### src/rtl/des_pkg.sv
// DES S-box tables, P permutation and lookup helpers shared by the S-box engine and its lanes.
package des_pkg;

   typedef enum logic [1:0] {IDLE, BUSY, DONE} state_t;

   // SBOX[box][row][col]: box 0 is S1; each row literal lists columns 0..15 left to right.
   localparam logic [0:7][0:3][0:15][3:0] SBOX = {
      64'hE4D12FB83A6C5907, 64'h0F74E2D1A6CB9538, 64'h41E8D62BFC973A50, 64'hFC8249175B3EA06D,
      64'hF18E6B34972DC05A, 64'h3D47F28EC01A69B5, 64'h0E7BA4D158C6932F, 64'hD8A13F42B67C05E9,
      64'hA09E63F51DC7B428, 64'hD709346A285ECBF1, 64'hD6498F30B12C5AE7, 64'h1AD069874FE3B52C,
      64'h7DE3069A1285BC4F, 64'hD8B56F03472C1AE9, 64'hA690CB7DF13E5284, 64'h3F06A1D8945BC72E,
      64'h2C417AB6853FD0E9, 64'hEB2C47D150FA3986, 64'h421BAD78F9C5630E, 64'hB8C71E2D6F09A453,
      64'hC1AF92680D34E75B, 64'hAF427C9561DE0B38, 64'h9EF528C3704A1DB6, 64'h432C95FABE17608D,
      64'h4B2EF08D3C975A61, 64'hD0B7491AE35C2F86, 64'h14BDC37EAF680592, 64'h6BD814A7950FE23C,
      64'hD2846FB1A93E50C7, 64'h1FD8A374C56B0E92, 64'h7B419CE206ADF358, 64'h21E74A8DFC90356B
   };

   // P_IDX[i] is the 1-based (MSB = 1) source bit for output bit i+1.
   localparam logic [0:31][5:0] P_IDX = {
      6'd16, 6'd7,  6'd20, 6'd21, 6'd29, 6'd12, 6'd28, 6'd17,
      6'd1,  6'd15, 6'd23, 6'd26, 6'd5,  6'd18, 6'd31, 6'd10,
      6'd2,  6'd8,  6'd24, 6'd14, 6'd32, 6'd27, 6'd3,  6'd9,
      6'd19, 6'd13, 6'd30, 6'd6,  6'd22, 6'd11, 6'd4,  6'd25
   };

   function automatic logic [3:0] des_sbox(input logic [2:0] box_idx, input logic [5:0] chunk6);
      return SBOX[box_idx][{chunk6[5], chunk6[0]}][chunk6[4:1]];
   endfunction

   function automatic logic [31:0] des_perm(input logic [31:0] x);
      logic [31:0] y;
      y = '0;
      for (int i = 0; i < 32; i++) y[31-i] = x[32-int'(P_IDX[i])];
      return y;
   endfunction

endpackage

### src/rtl/des_sbox_lane.sv
// One combinational DES S-box: box index and 6-bit chunk in, 4-bit nibble out.
module des_sbox_lane
   import des_pkg::*;
(
   input  logic [2:0] box,
   input  logic [5:0] chunk,
   output logic [3:0] nibble
);

   assign nibble = des_sbox(box, chunk);

endmodule

### src/rtl/des_sbox_engine.sv
// Time-multiplexed DES S1..S8 substitution: NUM_LANES boxes per cycle over 8/NUM_LANES cycles.
// Define DES_SBOX_PERM_EN to present P(S(x)) at the output instead of the raw S-box word.
module des_sbox_engine
   import des_pkg::*;
#(
   parameter int NUM_LANES = 2
) (
   input  logic        clk,
   input  logic        rst,
   input  logic        in_valid,
   output logic        in_ready,
   input  logic [47:0] in_data,
   output logic        out_valid,
   input  logic        out_ready,
   output logic [31:0] out_data
);

   localparam int ITER = 8 / NUM_LANES;
   localparam int CW   = (ITER > 1) ? $clog2(ITER) : 1;

   if (!(NUM_LANES == 1 || NUM_LANES == 2 || NUM_LANES == 4 || NUM_LANES == 8)) begin : g_bad_lanes
      $error("des_sbox_engine: NUM_LANES must be 1, 2, 4 or 8");
   end

   // Handshakes: a word moves on any rising edge where valid and ready are both high;
   // out_valid/out_data stay stable until that edge, and in_ready is low outside IDLE.
   state_t          state;
   logic [CW-1:0]   cnt;
   logic [47:0]     cap;
   logic [31:0]     acc;
   logic [31:0]     acc_n;
   logic [2:0]      box   [NUM_LANES];
   logic [5:0]      chunk [NUM_LANES];
   logic [3:0]      nib   [NUM_LANES];

   always_comb begin
      for (int l = 0; l < NUM_LANES; l++) begin
         box[l]   = 3'(int'(cnt) * NUM_LANES + l);
         chunk[l] = cap[6*(7-int'(box[l])) +: 6];
      end
   end

   for (genvar l = 0; l < NUM_LANES; l++) begin : g_lane
      des_sbox_lane u_lane (
         .box    (box[l]),
         .chunk  (chunk[l]),
         .nibble (nib[l])
      );
   end

   always_comb begin
      acc_n = acc;
      for (int l = 0; l < NUM_LANES; l++) acc_n[4*(7-int'(box[l])) +: 4] = nib[l];
   end

   always_ff @(posedge clk) begin
      if (rst) begin
         state     <= IDLE;
         in_ready  <= 1'b0;
         out_valid <= 1'b0;
         cnt       <= '0;
         cap       <= '0;
         acc       <= '0;
      end else begin
         case (state)
            IDLE: begin
               in_ready <= 1'b1;
               if (in_valid && in_ready) begin
                  cap      <= in_data;
                  acc      <= '0;
                  cnt      <= '0;
                  in_ready <= 1'b0;
                  state    <= BUSY;
               end
            end
            BUSY: begin
               acc <= acc_n;
               if (cnt == CW'(ITER - 1)) begin
                  cnt       <= '0;
                  out_valid <= 1'b1;
                  state     <= DONE;
               end else begin
                  cnt <= cnt + 1'b1;
               end
            end
            DONE: begin
               if (out_valid && out_ready) begin
                  out_valid <= 1'b0;
                  in_ready  <= 1'b1;
                  state     <= IDLE;
               end
            end
            default: state <= IDLE;
         endcase
      end
   end

`ifdef DES_SBOX_PERM_EN
   assign out_data = des_perm(acc);
`else
   assign out_data = acc;
`endif

endmodule

### config.mk
export PLATFORM = asap7
export DESIGN_NAME = des_sbox_engine
export DESIGN_NICKNAME = d
export VERILOG_FILES = /design/src/rtl/des_pkg.sv /design/src/rtl/des_sbox_lane.sv /design/src/rtl/des_sbox_engine.sv
export SDC_FILE = /design/constraint.sdc
export NUM_CORES = 1
export LEC_CHECK = 0
export BUFFER_PORTS_ARGS = -buffer_cell BUFx2_ASAP7_75t_R
export CAP_MARGIN = 30
export CORE_MARGIN = 1
export CORE_UTILIZATION = 35
export CORNER = BC
export CTS_CLUSTER_DIAMETER = 50
export DETAILED_ROUTE_END_ITERATION = 10
export GPL_ROUTABILITY_DRIVEN = 0
export PLACE_DENSITY_LB_ADDON = 0.3
export SETUP_SLACK_MARGIN = 15.0
export SKIP_CTS_REPAIR_TIMING = 1
export SYNTH_ARGS = -nofsm -noshare
export SYNTH_HDL_FRONTEND = slang
export SYNTH_HIERARCHICAL = 1
export SYNTH_MINIMUM_KEEP_SIZE = 0
export SYNTH_SLANG_ARGS = --single-unit
### constraint.sdc
# times in ps, capacitances in fF
create_clock -name clk -period 690 [get_ports clk]
set_clock_uncertainty 20 [all_clocks]
set_input_delay 34.5 -clock clk [delete_from_list [all_inputs] [get_ports clk]]
set_output_delay 34.5 -clock clk [all_outputs]
set_load 5 [all_outputs]
==> Word level (Yosys, flattened, before mapping) <==
Memories as Yosys holds them, arrays and structs flattened.
Index checks and enable logic that the tools add are counted.
{ "totals": {"romBits": 4096, "inputBits": 52, "mem_count": 2, "regBits": 86, "elab_cells": 84, "out_inout_bits": 34} }
{ "classes": {"muxes": 33, "mul": 2, "eq_ne": 6, "add_sub_neg": 6, "magnitude_cmp": 6, "reduce_logical": 11, "n_bitwise": 6, "n_shift": 6} }
{ "mem_list": {"columns": ["name", "depth", "width", "rd", "rd_ports_with_merged_regs", "write_ports", "line", "rtl"], "rows": [
  ["(name not given)", 8, 256, 1, 0, 0, "des_pkg.sv:27", "return SBOX[box_idx][{chunk6[5], chunk6[0]}][chunk6[4:1]];"],
  ["(name not given)", 8, 256, 1, 0, 0, "des_pkg.sv:27", null]
]} }
{ "ops": {"columns": ["operator", "count"], "rows": [
  ["2-to-1 mux 256 bit", 4],
  ["binary-select mux 64 bit (select 2 bit)", 2],
  ["2-to-1 mux 64 bit", 4],
  ["variable part select 48 x 32 -> 6 bit", 2],
  ["negation 6 -> 33 bit", 2],
  ["variable shift 4 x 33 -> 32 bit, first input constant", 2],
  ["variable part select 4 x 33 -> 32 bit", 2],
  ["bitwise mux 32 bit", 2],
  ["case mux 32 bit (2 select lines)", 1],
  ["binary-select mux 4 bit (select 4 bit)", 2],
  ["2-to-1 mux 32 bit", 1],
  ["2-to-1 mux 4 bit", 4],
  ["multiplier 3 x 4 -> 7 bit, first input constant", 2],
  ["greater-or-equal comparator 5 bit, second input constant", 2],
  ["2-to-1 mux 2 bit", 5],
  ["inverter 4 -> 5 bit", 2],
  ["greater-or-equal comparator 4 bit, second input constant", 2],
  ["inverter 3 -> 4 bit", 2],
  ["subtractor 3 x 3 -> 4 bit, first input constant", 2],
  ["greater-or-equal comparator 3 bit, second input constant", 2],
  ["!= test 2 bit, second input constant", 3],
  ["inverter 2 -> 3 bit", 2],
  ["case mux 2 bit (3 select lines)", 1],
  ["AND reduction 2 bit", 3],
  ["other kinds (11)", 20]
]} }

==> Depth between registers and ports, before layout <==
Gate-level depths: netlist of run 1.
{ "depth": {"word_depth": 14, "mapped_depth": 17, "mapped_depth_nobuf": 12} }

==> Modules after synthesis <==
Netlist of run 1, hierarchy kept.
{ "by_module_without_submodules": {"columns": ["mod", "area_per_inst_um2", "instances", "cells_per_inst", "seq_area_each_um2"], "rows": [
  ["des_sbox_lane at g_lane[0].u_lane", 63.379, 1, 606, 0.000],
  ["des_sbox_lane at g_lane[1].u_lane", 62.461, 1, 598, 0.000],
  ["des_sbox_engine", 53.742, 1, 400, 25.078]
]} }

==> Least setup slack after synthesis of run 1 <==
OpenSTA, ideal clock, no wires.
{ "synth_path": {"kind": "flip-flop to flip-flop", "startpoint": "register cnt[1]", "endpoint": "register acc[20] (netlist: out_data[20])", "t_arrival_ps": 360.5, "stages_incl_launch_ff": 17, "path_slack_ps": 294.1, "required_time_ps": 654.6, "path_buffers": 5, "path_cell_list": "DFFHQNx1 > BUFx3 > INVx1 > BUFx2 > OA211x2 > AO21x1 > BUFx12f > BUFx12f > BUFx12f > AND2x2 > AO32x1 > OR5x1 > OA211x2 > OAI21x1 > AND4x1 > AND2x2 > AO32x1"} }
{ "synth_lines": {"columns": ["item", "line", "rtl"], "rows": [
  ["from (decl)", "des_sbox_engine.sv:28", "logic [CW-1:0] cnt;"],
  ["from (signal assigned)", "des_sbox_engine.sv:83", "cnt <= cnt + 1'b1;"],
  ["to (signal assigned)", "des_sbox_engine.sv:77", "acc <= acc_n;"],
  ["to (decl)", "des_sbox_engine.sv:30", "logic [31:0] acc;"]
]} }

==> results of run 1 <==
==> registers in the layout (all words and copies together), names as in the netlist <==
register   flops
cap           48
out_valid      1
in_ready       1
out_data      32
cnt            2
state          2
==> kinds of logic after synthesis <==
group	count (synthesis)	synth area share
adders and majority gates	5	0.00365
buffers and inverters	285	0.121
DFF	86	0.140
other	2	0.000487
and+or+nand+nor	478	0.242
AOI/OAI and AO/OA	720	0.468
xor gates and xnor gates	28	0.0250
==> cell type report <==
cell class	count	share of cell area
Tap cell	166	0.0265
Clock inverter	6	0.00552
Tie cell	3	0.000720
Inverter	82	0.0209
Timing Repair Buffer	164	0.0701
Clock buffer	10	0.0110
Sequential cell	86	0.138
Multi-Input combinational cell	1231	0.728
==> power groups by stage <==
stage / registers (mW) / clock network, mW / logic, mW
global route: 0.213 / 0.171 / 0.518
detailed placement: 0.219 / 0 / 0.484
global placement: 0.219 / 0 / 0.485
finish: 0.213 / 0.163 / 0.506
floorplan: 0.217 / 0 / 0.450
CTS: 0.213 / 0.164 / 0.486
==> final timing paths <==
check	to	slack [ps]	start
worst max-delay path	out_data[8]	118	cnt[0]
worst min-delay path	cap[40]	2	in_data[40]
worst max register to register	out_data[8]	118	cnt[0]
worst min register to register	out_data[10]	26	out_data[10]
==> worst max-delay path, delay by kind of cell (launching register included) <==
family | cells | cell delay [ps]
flip-flops | 1 | 37
buffers and inverters | 4 | 216
AO/OA/AOI/OAI | 8 | 206
AND/OR/NAND/NOR | 2 | 38
==> metal layers <==
metal | wire length (um) | global-route usage | vias to the layer above
M6 | 0 | 0 | 2
M5 | 201 | 0.0231 | 2
M1 | - | - | 5984
M2 | 2000 | 0.251 | 9237
M7 | 5 | 0.000916 | -
M3 | 2740 | 0.210 | 1643
M4 | 696 | 0.0237 | 206
==> Yosys cell counts, types with 21 or more instances <==
cell type	instances	area [um2]
BUFx2	130	9.48
OR4x1	21	2.14
AND2x2	109	9.54
AND3x1	41	3.59
AO21x1	173	15.1
DFFHQNx1	86	25.1
OR3x1	69	6.04
OR2x2	38	3.32
AO32x1	81	9.45
AOI21x1	34	3.97
NAND2x1	125	10.9
AO221x1	82	12.0
OAI21x1	37	4.32
BUFx3	43	3.76
OA211x2	136	15.9
NOR2x1	40	3.50
INVx1	74	3.24
OA21x2	96	9.80
==> flow_metrics.env, run 1 <==
export IMPL_outcome="completed"
export IMPL_synth_area_um2=180
export IMPL_routed_via_density=9.77
export IMPL_finalNonFillerCells=1748
export IMPL_final_common_cell="AO21x1"
export IMPL_fin_ws_ps=118
export IMPL_ir_worst_vdd_v=0.00260
export IMPL_core_area_um2=506
export IMPL_worst_path_max_delay_cell="INVx1"
export IMPL_tightest_slew_ps=178
export IMPL_critPathLaunchType="flop"
export IMPL_ys_ff_latch=86
export IMPL_switching_share=0.402
export IMPL_report_final_slew_viol_count=0
export IMPL_multiInputGateArea_um2=133
export IMPL_worstRegToRegCells=14
export IMPL_grt_max_degree=93
export IMPL_drtIter0Drc=750
export IMPL_hold_viol=0
export IMPL_drcViolationCount=0
export IMPL_cp_required_ps=710
export IMPL_die_h_um=24.7
export IMPL_max_clock_path_buffers=2
export IMPL_avgSynthCellArea_um2=0.112
export IMPL_power_frac_clock=0.185
export IMPL_period_needed_ps=572
export IMPL_ys_seq_area_frac=0.140
export IMPL_drive_above_1_share=0.411
export IMPL_clk_pin_slew_ps=15
export IMPL_ys_flop_type="DFFHQNx1"
export IMPL_area_growth_synth_to_final_pct=1.53
export IMPL_netlist_instances=1604
export IMPL_cts_root_buffer="BUFx8"
export IMPL_power_switching_uw=355
export IMPL_num_fill_cells=2478
export IMPL_end_kind="flop"
export IMPL_leakage_nw=125
export IMPL_timing_fmax_mhz=1750
export IMPL_htreeDepth=3
export IMPL_nNetsFinal=1629
export IMPL_initial_core_util=0.355
export IMPL_min_period_over_period=0.829
export IMPL_async_flop_share=0
export IMPL_first_pass_iters=6
export IMPL_arrival_ps=593
export IMPL_dp_slack_ps=142
export IMPL_detailed_place_hpwl_mm=3.70
export IMPL_p_int_uw=527
export IMPL_p_seq_frac=0.241
export IMPL_regArea_um2=25.1
export IMPL_fp_dieW_um=24.7
export IMPL_finalSetupViolCount=0
export IMPL_layout_common_cells="AO21x1, OA211x2, BUFx2"
export IMPL_wire_per_inst_um=3.23
export IMPL_dieArea_um2=608
export IMPL_grt_pass1_vias=14000
export IMPL_io_buffers=85
export IMPL_antenna_diode_count=0
export IMPL_rsz0062_at_grt="no"
export IMPL_grt_usage=0.105
export IMPL_synth_cell_types=52
export IMPL_final_core_util=0.360
export IMPL_rows=83
export IMPL_vias=17100
export IMPL_stdcell_area_um2=182
export IMPL_overflow=0
export IMPL_cts_made_buffers=9
export IMPL_placed_cell_area_um2=176
export IMPL_tritoncts="done"
export IMPL_total_power_uw=882
export IMPL_dp_cells=1681
export IMPL_clock_sinks=86
export IMPL_grt_pass1_wl_mm=8.27
export IMPL_pwr_density_cell_mw_per_mm2=4840
export IMPL_min_path_cells=3
export IMPL_path_cells="BUFx3 -> INVx4 -> OAI21x1 -> AO21x2 -> INVx1 -> BUFx3 -> AO21x1 -> AO221x1 -> AO32x1 -> AO32x1 -> OR3x1 -> OA211x2 -> AND2x2 -> AO32x1"
export IMPL_clock_latency_ps=44
export IMPL_ys_warn_count=34
export IMPL_hold_path_class="in -> reg"
export IMPL_antenna_left=0
export IMPL_pwr_share_comb=0.574
export IMPL_hold_slack_ps=1.89
export IMPL_critical_path_max_stage_delay_ps=92
export IMPL_wl_mm=5.65
export IMPL_cp_common_cell="AO32x1"
export IMPL_max_slew_margin=0.442
export IMPL_io_pins=86
export IMPL_crit_fanout=43
export IMPL_finalSetupTns_ps=0
export IMPL_cap_violations=0
export IMPL_path_class="reg -> reg"
No activity file was read; power rests on OpenSTA's default activity.
==> run 2: changes to the inputs <==
==> constraint.sdc (replaced) <==
# times in ps, capacitances in fF
create_clock -name clk -period 510 [get_ports clk]
set_clock_uncertainty 20 [all_clocks]
set_input_delay 25.5 -clock clk [delete_from_list [all_inputs] [get_ports clk]]
set_output_delay 25.5 -clock clk [all_outputs]
set_load 5 [all_outputs]
==> flow_metrics.env, run 2 (same netlist as run 1, synthesis figures left out) <==
export IMPL_outcome="completed"
export IMPL_finalSetupTns_ps=0
export IMPL_initial_core_util=0.355
export IMPL_path_class="reg -> reg"
export IMPL_max_slew_margin=0.435
export IMPL_dieArea_um2=608
export IMPL_clock_sinks=86
export IMPL_timing_fmax_mhz=2160
export IMPL_cts_made_buffers=9
export IMPL_tritoncts="done"
export IMPL_tightest_slew_ps=181
export IMPL_regMostFlops="cap"
export IMPL_rows=83
export IMPL_grt_max_degree=92
export IMPL_routed_via_density=9.61
export IMPL_cp_required_ps=530
export IMPL_detailed_place_hpwl_mm=3.65
export IMPL_end_kind="flop"
export IMPL_cp_buffers_inverters=3
export IMPL_report_final_slew_viol_count=0
export IMPL_rsz0062_at_grt="no"
export IMPL_die_h_um=24.7
export IMPL_critPathLaunchType="flop"
export IMPL_cap_violations=0
export IMPL_vias=17200
export IMPL_overflow=0
export IMPL_cts_root_buffer="BUFx8"
export IMPL_io_pins=86
export IMPL_num_fill_cells=2437
export IMPL_antenna_left=0
export IMPL_hold_viol=0
export IMPL_ir_worst_vdd_v=0.00341
export IMPL_drtIter0Drc=666
export IMPL_final_common_cell="BUFx2"
export IMPL_max_clock_path_buffers=2
export IMPL_nNetsFinal=1671
export IMPL_antenna_diode_count=0
export IMPL_min_period_over_period=0.909
export IMPL_arrival_ps=484
export IMPL_wire_per_inst_um=3.10
export IMPL_drive_above_1_share=0.426
export IMPL_grt_usage=0.103
export IMPL_drcViolationCount=0
export IMPL_grt_pass1_wl_mm=8.14
export IMPL_period_needed_ps=464
export IMPL_pwr_density_cell_mw_per_mm2=6340
export IMPL_dp_slack_ps=48.3
export IMPL_path_cells="BUFx6f -> INVx4 -> OAI21x1 -> AO21x2 -> BUFx3 -> NOR2x1 -> AO32x1 -> AO221x1 -> AO221x1 -> OA211x2 -> OA21x2 -> OR4x1 -> AND2x2 -> AO32x1"
export IMPL_area_growth_synth_to_final_pct=3.32
export IMPL_largest_register_ffs=48
export IMPL_crit_fanout=40
export IMPL_io_buffers=85
export IMPL_total_power_mw=1.18
export IMPL_critical_path_top_delay_family="compound AO/OA/AOI/OAI gates"
export IMPL_clock_latency_ps=43
export IMPL_hold_path_class="in -> reg"
export IMPL_leakage_nw=128
export IMPL_worst_path_max_delay_cell="NOR2x1"
export IMPL_fin_ws_ps=46.5
export IMPL_layout_common_cells="BUFx2, AO21x1, OA211x2"
export IMPL_grt_pass1_vias=13900
export IMPL_fp_dieW_um=24.7
export IMPL_first_pass_iters=4
export IMPL_clk_pin_slew_ps=14
export IMPL_wl_mm=5.55
export IMPL_core_area_um2=506
export IMPL_finalSetupViolCount=0
export IMPL_htreeDepth=3
export IMPL_hold_slack_ps=0.911
export IMPL_critical_path_max_stage_delay_ps=55
[run 2: tightest hold or removal path: cells and delay by family]
kind / cells / cell delay [ps]
compound gates: 3 / 36
buf+inv: 1 / 12
[run 2: power by group]
part	leakage, nW	switching, mW	internal [mW]
Sequential	14.1	0.0108	0.277
Combinational	112	0.362	0.327
Clock	1.97	0.105	0.0945
[run 2: area by class of cell]
cell class / count / area [um2] / area share
multi-input combinational: 1231 / 133 / 0.715
timing repair buffer: 206 / 16.5 / 0.0888
tie: 3 / 0.131 / 0.000707
inverter: 82 / 3.81 / 0.0205
clock buffer: 10 / 1.69 / 0.00912
clock inverter: 6 / 0.846 / 0.00456
tap: 166 / 4.84 / 0.0261
sequential: 86 / 25.1 / 0.135
[run 2: path summary, 6_finish.rpt]
path | startpoint | end | slack (ps) | depth (start not counted)
setup / recovery | cnt[0] | out_data[29] | 46 | 14
hold / removal | in_valid | cnt[1] | 0.9 | 4
setup reg to reg | cnt[0] | out_data[29] | 46 | 14
hold reg to reg | out_data[25] | out_data[25] | 26 | 2
[run 2: through the flow]
stage,utilization,instance area [um2],cells
after global placement,0.349,176,1686
after global routing,0.367,186,1790
after detailed placement,0.349,177,1687
after CTS,0.354,179,1703
after floorplan,-,180,1605
final,0.367,186,1790
[run 2: metal layers]
layer	wire, um	GRT usage	up-vias
M7	0	0	-
M6	0	0	0
M5	133	0.0154	2
M4	795	0.0226	180
M3	2700	0.205	1801
M2	1920	0.256	9151
M1	-	-	6068
